===== config.mk =====
export PLATFORM = ihp-sg13g2
export DESIGN_NAME = exec_ctrl
export DESIGN_NICKNAME = d
export VERILOG_FILES = /design/src/rtl/exec_pkg.sv /design/src/rtl/sw_debounce.sv /design/src/rtl/exec_ctrl.sv
export SDC_FILE = /design/constraint.sdc
export NUM_CORES = 1
export LEC_CHECK = 0
export BUFFER_PORTS_ARGS = -buffer_cell sg13g2_buf_2
export CAP_MARGIN = 20
export CORE_MARGIN = 25
export CORE_UTILIZATION = 45
export CTS_CLUSTER_SIZE = 5
export DETAILED_ROUTE_END_ITERATION = 10
export GPL_TIMING_DRIVEN = 0
export PLACE_DENSITY_LB_ADDON = 0.3
export SLEW_MARGIN = 10
export SYNTH_ARGS = -nofsm -noshare
export SYNTH_HDL_FRONTEND = slang
export SYNTH_SLANG_ARGS = --single-unit

===== constraint.sdc =====
create_clock -name clk_in -period 7.15 [get_ports clk_in]
set_clock_uncertainty 0.05 [all_clocks]
set_input_delay 1.43 -clock clk_in [delete_from_list [all_inputs] [get_ports clk_in]]
set_output_delay 1.43 -clock clk_in [all_outputs]
set_load 0.005 [all_outputs]

===== src/rtl/exec_pkg.sv =====
// Shared definitions for the execution controller: FSM state type and a
// helper that sizes counters from their terminal counts.
package exec_pkg;

    localparam int unsigned STATE_W = 2;

    typedef enum logic [STATE_W-1:0] {
        IDLE  = 2'd0,
        RUN   = 2'd1,
        STEP  = 2'd2,
        CLEAR = 2'd3
    } state_t;

    // Bits needed to hold values 0..n
    function automatic int unsigned cnt_width(input int unsigned n);
        return (n < 1) ? 1 : $clog2(n + 1);
    endfunction

endpackage


===== src/rtl/sw_debounce.sv =====
// Two-flop synchronizer plus debounce counter; toggle pulses for one cycle
// in the cycle the debounced level changes.
module sw_debounce
    import exec_pkg::*;
#(
    parameter int unsigned DEB_CYCLES = 100000
) (
    input  logic clk_in,
    input  logic reset,
    input  logic sw,
    output logic level,
    output logic toggle
);

    localparam int unsigned CW = cnt_width(DEB_CYCLES);

    logic          sync1;
    logic          sync2;
    logic [CW-1:0] cnt;

    always_ff @(posedge clk_in or posedge reset) begin
        if (reset) begin
            sync1  <= 1'b0;
            sync2  <= 1'b0;
            level  <= 1'b0;
            toggle <= 1'b0;
            cnt    <= '0;
        end else begin
            sync1  <= sw;
            sync2  <= sync1;
            toggle <= 1'b0;
            // Accept the new level only after an unbroken run of mismatches
            if (sync2 != level) begin
                if (cnt == CW'(DEB_CYCLES - 1)) begin
                    level  <= sync2;
                    toggle <= 1'b1;
                    cnt    <= '0;
                end else begin
                    cnt <= cnt + CW'(1);
                end
            end else begin
                cnt <= '0;
            end
        end
    end

endmodule


===== src/rtl/exec_ctrl.sv =====
// Execution controller: debounced switches drive a halt/run/step/clear FSM
// that issues single-cycle CPU enables and a timed CPU clear.
module exec_ctrl
    import exec_pkg::*;
#(
    parameter int unsigned DEB_CYCLES = 100000,
    parameter int unsigned SLOW_DIV   = 50000000,
    parameter int unsigned FAST_DIV   = 5000000,
    parameter int unsigned CLR_CYCLES = 2
) (
    input  logic       clk_in,
    input  logic       reset,
    input  logic       sw_run,
    input  logic       sw_step,
    input  logic       sw_fast,
    input  logic       sw_clr,
    input  logic       halt_in,
    output logic       cpu_en,
    output logic       cpu_clr,
    output logic [1:0] mode,
    output logic       halted
);

    localparam int unsigned MAX_DIV = (SLOW_DIV > FAST_DIV) ? SLOW_DIV : FAST_DIV;
    localparam int unsigned PW      = cnt_width(MAX_DIV);
    localparam int unsigned CLW     = cnt_width(CLR_CYCLES);

    // Switch index: 0 run, 1 step, 2 fast, 3 clr
    logic [3:0] sw_raw;
    logic [3:0] sw_lvl;
    logic [3:0] sw_tog;

    assign sw_raw = {sw_clr, sw_fast, sw_step, sw_run};

    for (genvar g = 0; g < 4; g++) begin : g_deb
        sw_debounce #(.DEB_CYCLES(DEB_CYCLES)) u_deb (
            .clk_in (clk_in),
            .reset  (reset),
            .sw     (sw_raw[g]),
            .level  (sw_lvl[g]),
            .toggle (sw_tog[g])
        );
    end

    logic run_rise;
    logic step_rise;
    logic clr_rise;
    logic fast_chg;

    assign run_rise  = sw_tog[0] & sw_lvl[0];
    assign step_rise = sw_tog[1] & sw_lvl[1];
    assign fast_chg  = sw_tog[2];
    assign clr_rise  = sw_tog[3] & sw_lvl[3];

    state_t         state;
    state_t         state_n;
    logic           cpu_en_n;
    logic           cpu_clr_n;
    logic           halted_n;
    logic [PW-1:0]  pre_cnt;
    logic [PW-1:0]  div_m1;
    logic [CLW-1:0] clr_cnt;
    logic           tick;
    logic           clr_done;

    assign div_m1   = sw_lvl[2] ? PW'(FAST_DIV - 1) : PW'(SLOW_DIV - 1);
    assign tick     = (state == RUN) && (pre_cnt == div_m1) && !fast_chg;
    assign clr_done = (clr_cnt == CLW'(CLR_CYCLES - 1));
    assign mode     = state;

    // Prescaler only advances in RUN; a speed change restarts the period
    always_ff @(posedge clk_in or posedge reset) begin
        if (reset) begin
            pre_cnt <= '0;
        end else if ((state != RUN) || fast_chg || tick) begin
            pre_cnt <= '0;
        end else begin
            pre_cnt <= pre_cnt + PW'(1);
        end
    end

    always_ff @(posedge clk_in or posedge reset) begin
        if (reset) begin
            clr_cnt <= '0;
        end else if (state != CLEAR) begin
            clr_cnt <= '0;
        end else begin
            clr_cnt <= clr_cnt + CLW'(1);
        end
    end

    always_ff @(posedge clk_in or posedge reset) begin
        if (reset) begin
            state   <= IDLE;
            cpu_en  <= 1'b0;
            cpu_clr <= 1'b0;
            halted  <= 1'b0;
        end else begin
            state   <= state_n;
            cpu_en  <= cpu_en_n;
            cpu_clr <= cpu_clr_n;
            halted  <= halted_n;
        end
    end

    // Next-state and next-output decode; leaving RUN swallows a coinciding tick
    always_comb begin
        state_n   = state;
        cpu_en_n  = 1'b0;
        cpu_clr_n = 1'b0;
        halted_n  = halted;
        case (state)
            IDLE: begin
                if (clr_rise) begin
                    state_n   = CLEAR;
                    cpu_clr_n = 1'b1;
                end else if (run_rise) begin
                    state_n  = RUN;
                    halted_n = 1'b0;
                end else if (step_rise) begin
                    state_n  = STEP;
                    cpu_en_n = 1'b1;
                end
            end
            RUN: begin
                if (clr_rise) begin
                    state_n   = CLEAR;
                    cpu_clr_n = 1'b1;
                end else if (!sw_lvl[0]) begin
                    state_n = IDLE;
                end else if (halt_in) begin
                    state_n  = IDLE;
                    halted_n = 1'b1;
                end else if (tick) begin
                    cpu_en_n = 1'b1;
                end
            end
            STEP: begin
                state_n = IDLE;
            end
            CLEAR: begin
                halted_n = 1'b0;
                if (clr_done) begin
                    state_n = IDLE;
                end else begin
                    cpu_clr_n = 1'b1;
                end
            end
        endcase
    end

endmodule


; Word level (Yosys, flattened, before mapping)
; Index checks and enable logic that the tools add are counted.
[classes]
eq_ne = 23
reduce_logical = 14
n_addsub = 6
n_mux = 44
bitwise = 3
[ops]
columns = cell, n
row1 = 17-bit 2-to-1 mux, 8
row2 = 17-bit by 1-bit adder with 17-bit output (second input constant), 4
row3 = 17-bit == test (second input constant), 4
row4 = 26-bit 2-to-1 mux, 2
row5 = 26-bit by 1-bit adder with 26-bit output (second input constant), 1
row6 = 26-bit == test, 1
row7 = 1-bit 2-to-1 mux, 22
row8 = 2-bit 2-to-1 mux, 8
row9 = 2-bit != test (second input constant), 6
row10 = 4-bit != test (second input constant), 2
row11 = 2-bit case mux with 4 select lines, 1
row12 = 2-bit AND reduction, 4
row13 = 6-bit AND reduction, 1
row14 = 2-bit by 1-bit == test with 1-bit output (second input constant), 2
row15 = 2-bit == test (second input constant), 2
row16 = 1-bit != test, 4
row17 = 2-bit by 1-bit != test with 1-bit output (second input constant), 2
row18 = 1-bit case mux with 2 select lines, 2
row19 = 1-bit bitwise AND, 3
row20 = 1-bit case mux with 3 select lines, 1
row21 = 3-bit AND reduction, 1
row22 = 3-bit nonzero test, 1
row23 = 2-bit by 1-bit adder with 2-bit output (second input constant), 1
row24 = 1-bit logical AND, 2
row25 = 4 further kinds, 5
[word_totals]
in_bits = 7
register_bits = 117
wordCells = 116
out_inout_bits = 5

; Depth between registers and ports, before layout
; Gate-level depths: netlist of run 1.
[logic_depth]
ltp_word = 9
depth_mapped = 8
mapped_depth_nobuf = 5

; Hierarchy
; A second synthesis of run 1 with hierarchy kept.
[unflattened]
hier_cells = 583
hier_area_um2 = 10523.4
[modules_own_cells]
columns = mod, cells_per_inst, area_each_um2, seq_area_each_um2, n_inst
row1 = sw_debounce, 101, 1838.0, 1028.8, 4
row2 = exec_ctrl, 179, 3171.4, 1616.6, 1

; Worst setup path before layout of run 1
; OpenSTA, ideal clock, no wires.
[synth_timing]
path_kind = input to register
startpoint = in halt_in
endpoint = reg cpu_en
path_stages = 3
arrival_time_ns = 1.702
n_path_buf = 0
path_slack_ns = 5.282
setup_ns = 0.116
required_ns = 6.984
cell_sequence = or2_1 nor4_1 or2_1
[synth_between]
elab_chain_len = 4
[synth_lines]
columns = element, line_no
row1 = from (decl), exec_ctrl.sv:17  ; input logic halt_in,
row2 = 1-bit 2-to-1 mux, exec_ctrl.sv:131  ; end else if (halt_in) begin
row3 = 1-bit 2-to-1 mux, exec_ctrl.sv:129  ; end else if (!sw_lvl[0]) begin
row4 = 1-bit 2-to-1 mux, exec_ctrl.sv:126  ; if (clr_rise) begin
row5 = 1-bit case mux with 2 select lines, exec_ctrl.sv:112  ; case (state)
row6 = via cpu_en_n, exec_ctrl.sv:57  ; logic cpu_en_n;
row7 = to (signal assigned), exec_ctrl.sv:100  ; cpu_en <= cpu_en_n;
row8 = to (decl), exec_ctrl.sv:18  ; output logic cpu_en,
; The timed path passes the listed nets, and every way through them passes these cells.
; A chain may end at the register's enable or synchronous reset.

==> flow_summary.yaml, run 1 <==
run_status:
  status: "finished with violations"
  violations: "max-fanout violations"
global_routing:
  grtUsagemetal3_pct: 8.08
  grt_util_metal4_pct: 0
  grt-ovfl-total: 0
  grt.total_usage_pct: 5.25
  grt_max_degree: 17
  grt_pass1_wl_um: 24200
  grt_busiest_layer: "Metal2"
  first_global_vias: 3988
  antenna_found_initial: 0
  metal2_usage_pct: 13.5
sta:
  rsz0062_at_grt: "no"
  period_minus_slack_ns: 2.21
  slew-limit-headroom_pct: 87.2
  drv_fanout: 1
  fin_ws_ns: 4.94
  worst_pin_slew_ns: 0.321
  drv_slew: 0
  fin_crit_sh_pct: 30.9
  fin_tns_setup_ns: 0
  hold_violations: 0
  finalSetupViolCount: 0
  fin_hold_ws_ns: 0.141
  max_freq_mhz: 453
yosys:
  synth_area_leaders: "dfrbpq_1 57%, nor2_1 8.2%, xor2_1 7.0%"
  synth-seq-cells: 117
  yosys.area.top_type: "dfrbpq_1"
  syn_nets: 548
  syn_inst: 541
  synth.cell_area_mm2: 0.00997
  synth_top_area_share_pct: 57.5
  synthFlopType: "dfrbpq_1"
  postSynthAreaPerCell_um2: 18.4
  synth_cell_types: 31
  yosys_warnings: 1
  yosysSeqAreaShare_pct: 57.5
floorplan:
  ioPinCount: 12
  dieArea_mm2: 0.0395
  taps: 0
  initial_utilization_pct: 46.8
  coreArea_mm2: 0.0213
  die_h_um: 199
  dieWidth_um: 199
  fp-row-count: 38
clock_tree:
  holdBufCountCts: 0
  clock_sinks: 117
  cts_setup_buffers: 0
  cts_buffers: 49
  cts.clk_slew.worst_paths_ns: 0.02
  cts_tree: "built"
  cts.path.max_buffers: 3
  cts_resized: 0
  clk_latency_ns: 0.37
  htreeDepth: 5
  cts_root_buf: "buf_8"
worst_setup_path:
  slowest_stage: "buf_1"
  r2r_cells: 9
  worstPathArrival_ns: 2.34
  crit_path_end_kind: "asynchronous set/reset pin"
  crit_buf_inv: 6
  timing.rr.end: "pre_cnt[10]"
  crit_family: "buffers and inverters"
  cp_common_cell: "buf_1"
  max_stage_delay_ns: 0.26
  reg2reg_slack_ns: 5.61
  critical_path.reg2reg.startpoint: "pre_cnt[0]"
  path_max_fanout: 8
  worstPathRequired_ns: 7.28
  crit_path_start_kind: "primary input"
  critPathKind: "in -> async"
  worstPathCellList: "buf_2 > inv_1 > buf_1 > buf_1 > buf_1 > buf_1"
placement:
  placed_cells: 580
  dp_hpwl_um: 9860
  port_buffers: 11
  preCtsSetupSlack_ns: 4.53
  gp_congestion: 0.460
layout:
  drive_gt1_share_pct: 12.0
  syn2layout_area_growth_pct: 18.7
  final-instance-count-excl-fill: 640
  nFillCells: 1095
  final_nets: 638
  diodes: 0
detailed_routing:
  drc: 0
  drt.antenna.violating_nets: 0
  viasPerCell: 5.97
  dr.pass1.iters: 4
  finalWirelength_um: 14300
  wl_per_cell_um: 22.3
  vias: 3822
  drtIter0Drc: 215
pwr:
  vdd_drop_max_v: 0.0101
  power-per-cell-area_mw_per_mm2: 156
  leakagePower_nw: 673
worst_hold_path:
  hold_start: "g_deb[3].u_deb.sync1"
  whs_endpoint: "g_deb[3].u_deb.sync2"
  hp-class: "reg -> reg"
  hold_depth: 0
flow_run:
  max_cap_violations: 0
[how the worst max path moves through the flow]
stage | endpoint | startpoint | cells past startpoint
after floorplan | clr_cnt[0] | reset | 1
after global placement | g_deb[3].u_deb.cnt[12] | reset | 2
after detailed placement | g_deb[3].u_deb.cnt[0] | reset | 6
after CTS | g_deb[3].u_deb.cnt[0] | reset | 6
after global routing | g_deb[3].u_deb.cnt[0] | reset | 6
final | g_deb[3].u_deb.cnt[0] | reset | 6
[sequential cells by signal, summed over array words and instances (netlist names)]
register,cells
clr_cnt,2
cpu_clr,1
cpu_en,1
g_deb.u_deb.cnt,68
g_deb.u_deb.level,4
g_deb.u_deb.sync1,4
g_deb.u_deb.sync2,4
g_deb.u_deb.toggle,4
halted,1
mode,2
pre_cnt,26
[Yosys cell counts (all sizes together), types with 2 or more instances]
library cell    n
dfrbpq        117
nor2          114
xor2           48
xnor2          44
nand2          34
nand3          29
nand4          27
buf            26
inv            17
nor4           13
nor3           12
and2            9
nand2b          9
o21ai           8
a21oi           7
and4            6
or2             5
or3             5
mux2            4
and3            3
a22oi           2
[cell families after synthesis]
family          count (synthesis)  synth area share [%]
xor+xnor                       92                  13.4
flops                         117                  57.5
buf+inv                        43                  3.33
simple gates                  268                  23.4
compound gates                 17                  1.64
mux                             4                 0.728
[power by group]
| part | internal [W] | switching [W] | total, W |
|---|---|---|---|
| registers | 0.000894 | 0.00000394 | 0.000898 |
| clock network | 0.000666 | 0.000255 | 0.000922 |
| logic | 0.00000749 | 0.0000164 | 0.0000240 |
| total | 0.00157 | 0.000275 | 0.00184 |
[per-stage QoR]
step	utilization [%]	instance area (µm²)	power, W
after detailed placement	48.2	10300	0.000928
after global placement	47.3	10100	0.000930
final	55.6	11800	0.00184
after floorplan	-	9970	0.000922
after global routing	55.6	11800	0.00190
after CTS	55.6	11800	0.00186
[cell usage in the layout, fill, tap and decap left out]
cell type	Yosys	routed
nand3_1	29	29
nor2_1	113	113
nor2b_1	1	1
and2_1	9	9
buf_16	0	16
buf_1	15	43
dfrbpq_1	117	117
a22oi_1	2	2
buf_4	3	3
nand2b_1	8	8
o21ai_1	8	8
nand4_1	27	27
xor2_1	48	48
buf_2	7	18
and3_1	3	3
and4_1	6	6
or3_1	5	5
a21oi_2	1	1
nor2_2	1	1
nor4_1	12	12
nor3_2	2	2
nand3b_1	1	1
xnor2_1	44	44
inv_1	17	28
buf_8	1	34
or2_1	5	5
nand2_1	34	34
nor3_1	10	10
nor4_2	1	1
nand2b_2	1	1
mux2_1	4	4
a21oi_1	6	6
[metal layers]
metal,wire [µm],up-vias
Metal3,6170,26
Metal1,-,2078
Metal2,8000,1718
Metal5,0,-
Metal4,126,0
[final cells by class]
type	instances	area [µm²]	area share [%]
flip-flops and latches	117	5730	48.4
multi-input cells	381	3910	33.0
clock buffers	49	1500	12.7
repair buffers	39	303	2.56
plain buffers	26	240	2.02
inverters	17	92.5	0.782
clock inverters	11	59.9	0.506
No activity file was read; power rests on OpenSTA's default activity.
==> run 2: changes to the inputs <==
clock period = 1.9 ns   (was 7.15 ns; I/O delays follow)
==> run 2 against run 1 <==
Net effect:
- the flow still finishes with violations (max-fanout violations)
- worst hold slack worse by 0.085 ns
- critical path depth rose by 3
- sequential power grew to 3.8 times the previous value
- largest cell class unchanged
- global-route usage shrank 0.064 points
- final cell count did not move
- first-iteration DRC count is 8.4% lower
- register-to-register slack got worse by 5.3 ns
- via count shrank 1.6%
==> flow_summary.yaml, run 2 (synthesis gave the netlist of run 1 again) <==
floorplan:
  ioPinCount: 12
  dieArea_mm2: 0.0395
  initial_utilization_pct: 46.8
  fp-row-count: 38
  taps: 0
  die_h_um: 199
  coreArea_mm2: 0.0213
  dieWidth_um: 199
sta:
  hold_violations: 0
  finalSetupViolCount: 0
  worst_pin_slew_ns: 0.342
  drv_slew: 0
  fin_crit_sh_pct: 82.9
  drv_fanout: 1
  period_minus_slack_ns: 1.57
  slew-limit-headroom_pct: 86.4
  fin_tns_setup_ns: 0
  rsz0062_at_grt: "no"
  max_freq_mhz: 635
clock_tree:
  clk_latency_ns: 0.36
  cts_setup_buffers: 0
  cts_buffers: 49
  htreeDepth: 5
  holdBufCountCts: 0
  cts_resized: 0
  clock_sinks: 117
  cts_tree: "built"
  cts.clk_slew.worst_paths_ns: 0.02
  cts.path.max_buffers: 3
  cts_root_buf: "buf_8"
global_routing:
  first_global_vias: 3946
  grt_pass1_wl_um: 24000
  grt-ovfl-total: 0
  grt_max_degree: 17
  antenna_found_initial: 0
  grt.total_usage_pct: 5.18
layout:
  drive_gt1_share_pct: 12.2
  layout_commonest_cell: "dfrbpq_1"
  final_nets: 638
  largest_reg_flops: 68
  syn2layout_area_growth_pct: 18.7
  diodes: 0
  multi_input_area_mm2: 0.00391
  mostFrequentLayoutCells: "117 x dfrbpq_1, 113 x nor2_1, 48 x xor2_1, 44 x xnor2_1, 43 x buf_1"
  reg_top3: "g_deb.u_deb.cnt (68), pre_cnt (26)"
  nFillCells: 1101
  largest_register: "g_deb.u_deb.cnt"
  regArea_mm2: 0.00573
detailed_routing:
  wl_metal4_um: 122
  drc: 0
  wl_per_cell_um: 21.9
  viasPerCell: 5.88
  finalWirelength_um: 14000
  dr.pass1.iters: 4
  drtIter0Drc: 197
  drt.antenna.violating_nets: 0
  metal2_length_um: 7930
  metal3_length_um: 5960
  vias: 3762
worst_setup_path:
  crit_path_end_kind: "register"
  crit_path_start_kind: "register"
  critPathKind: "reg -> reg"
  path_max_fanout: 8
  worstPathArrival_ns: 1.76
  worstPathRequired_ns: 2.09
placement:
  gp_congestion: 0.460
  port_buffers: 11
  dp_hpwl_um: 9770
flow_run:
  max_cap_violations: 0
run_status:
  status: "finished with violations"
  violations: "max-fanout violations"
worst_hold_path:
  hp-class: "in -> reg"
pwr:
  leakagePower_nw: 674
  power-per-cell-area_mw_per_mm2: 586
  finalPower_w: 0.00694
  vdd_drop_max_v: 0.0103
-- run 2: critical path: stages, from the launching register on --
cell,delay [ns]
dfrbpq_1,0.22
nand4_1,0.12
buf_2,0.14
nor3_2,0.12
nand4_1,0.16
o21ai_1,0.13
buf_2,0.14
buf_4,0.11
buf_1,0.17
nor2_1,0.08
-- run 2: path summary, 6_finish.rpt --
check	startpoint	endpoint	slack, ns	cells after the start
setup / recovery	pre_cnt[0]	pre_cnt[11]	0.33	9
hold / removal	sw_clr	g_deb[3].u_deb.sync1	0.06	1
setup reg to reg	pre_cnt[0]	pre_cnt[11]	0.33	9
hold reg to reg	g_deb[3].u_deb.sync1	g_deb[3].u_deb.sync2	0.14	0
max in group asynchronous	reset	g_deb[3].u_deb.sync2	0.78	6
min in group asynchronous	reset	pre_cnt[9]	0.48	4
-- run 2: area by class of cell --
cell class	instances	share of cell area (%)
sequential	117	48.4
multi-input combinational	381	33.0
clock buffer	49	12.7
timing repair buffer	39	2.56
buffer	26	2.02
inverter	17	0.797
clock inverter	11	0.506
-- run 2: power by group --
group | total (W) | internal (W) | switching (W)
sequential | 0.00338 | 0.00336 | 0.0000151
clock | 0.00347 | 0.00251 | 0.000963
combinational | 0.0000902 | 0.0000282 | 0.0000619
-- run 2: per-stage QoR --
stage          utilization, %  instances  hold slack [ns]  instance area, µm²  worst slack, ns
3_3_place_gp             47.3        552            0.134               10100           -0.196
3_5_place_dp             48.2        580            0.137               10300            0.321
2_1_floorplan               -        541            0.134                9970            0.236
4_1_cts                  55.6        640           0.0403               11800            0.287
6_report                 55.6        640           0.0562               11800            0.326
5_1_grt                  55.6        640           0.0239               11800            0.140
-- run 2: metal layers --
metal | part of all wire (%) | GRT usage (%)
Metal3 | 43 | 7.94
Metal5 | 0 | 0
Metal4 | 0.87 | 0
Metal2 | 57 | 13.4
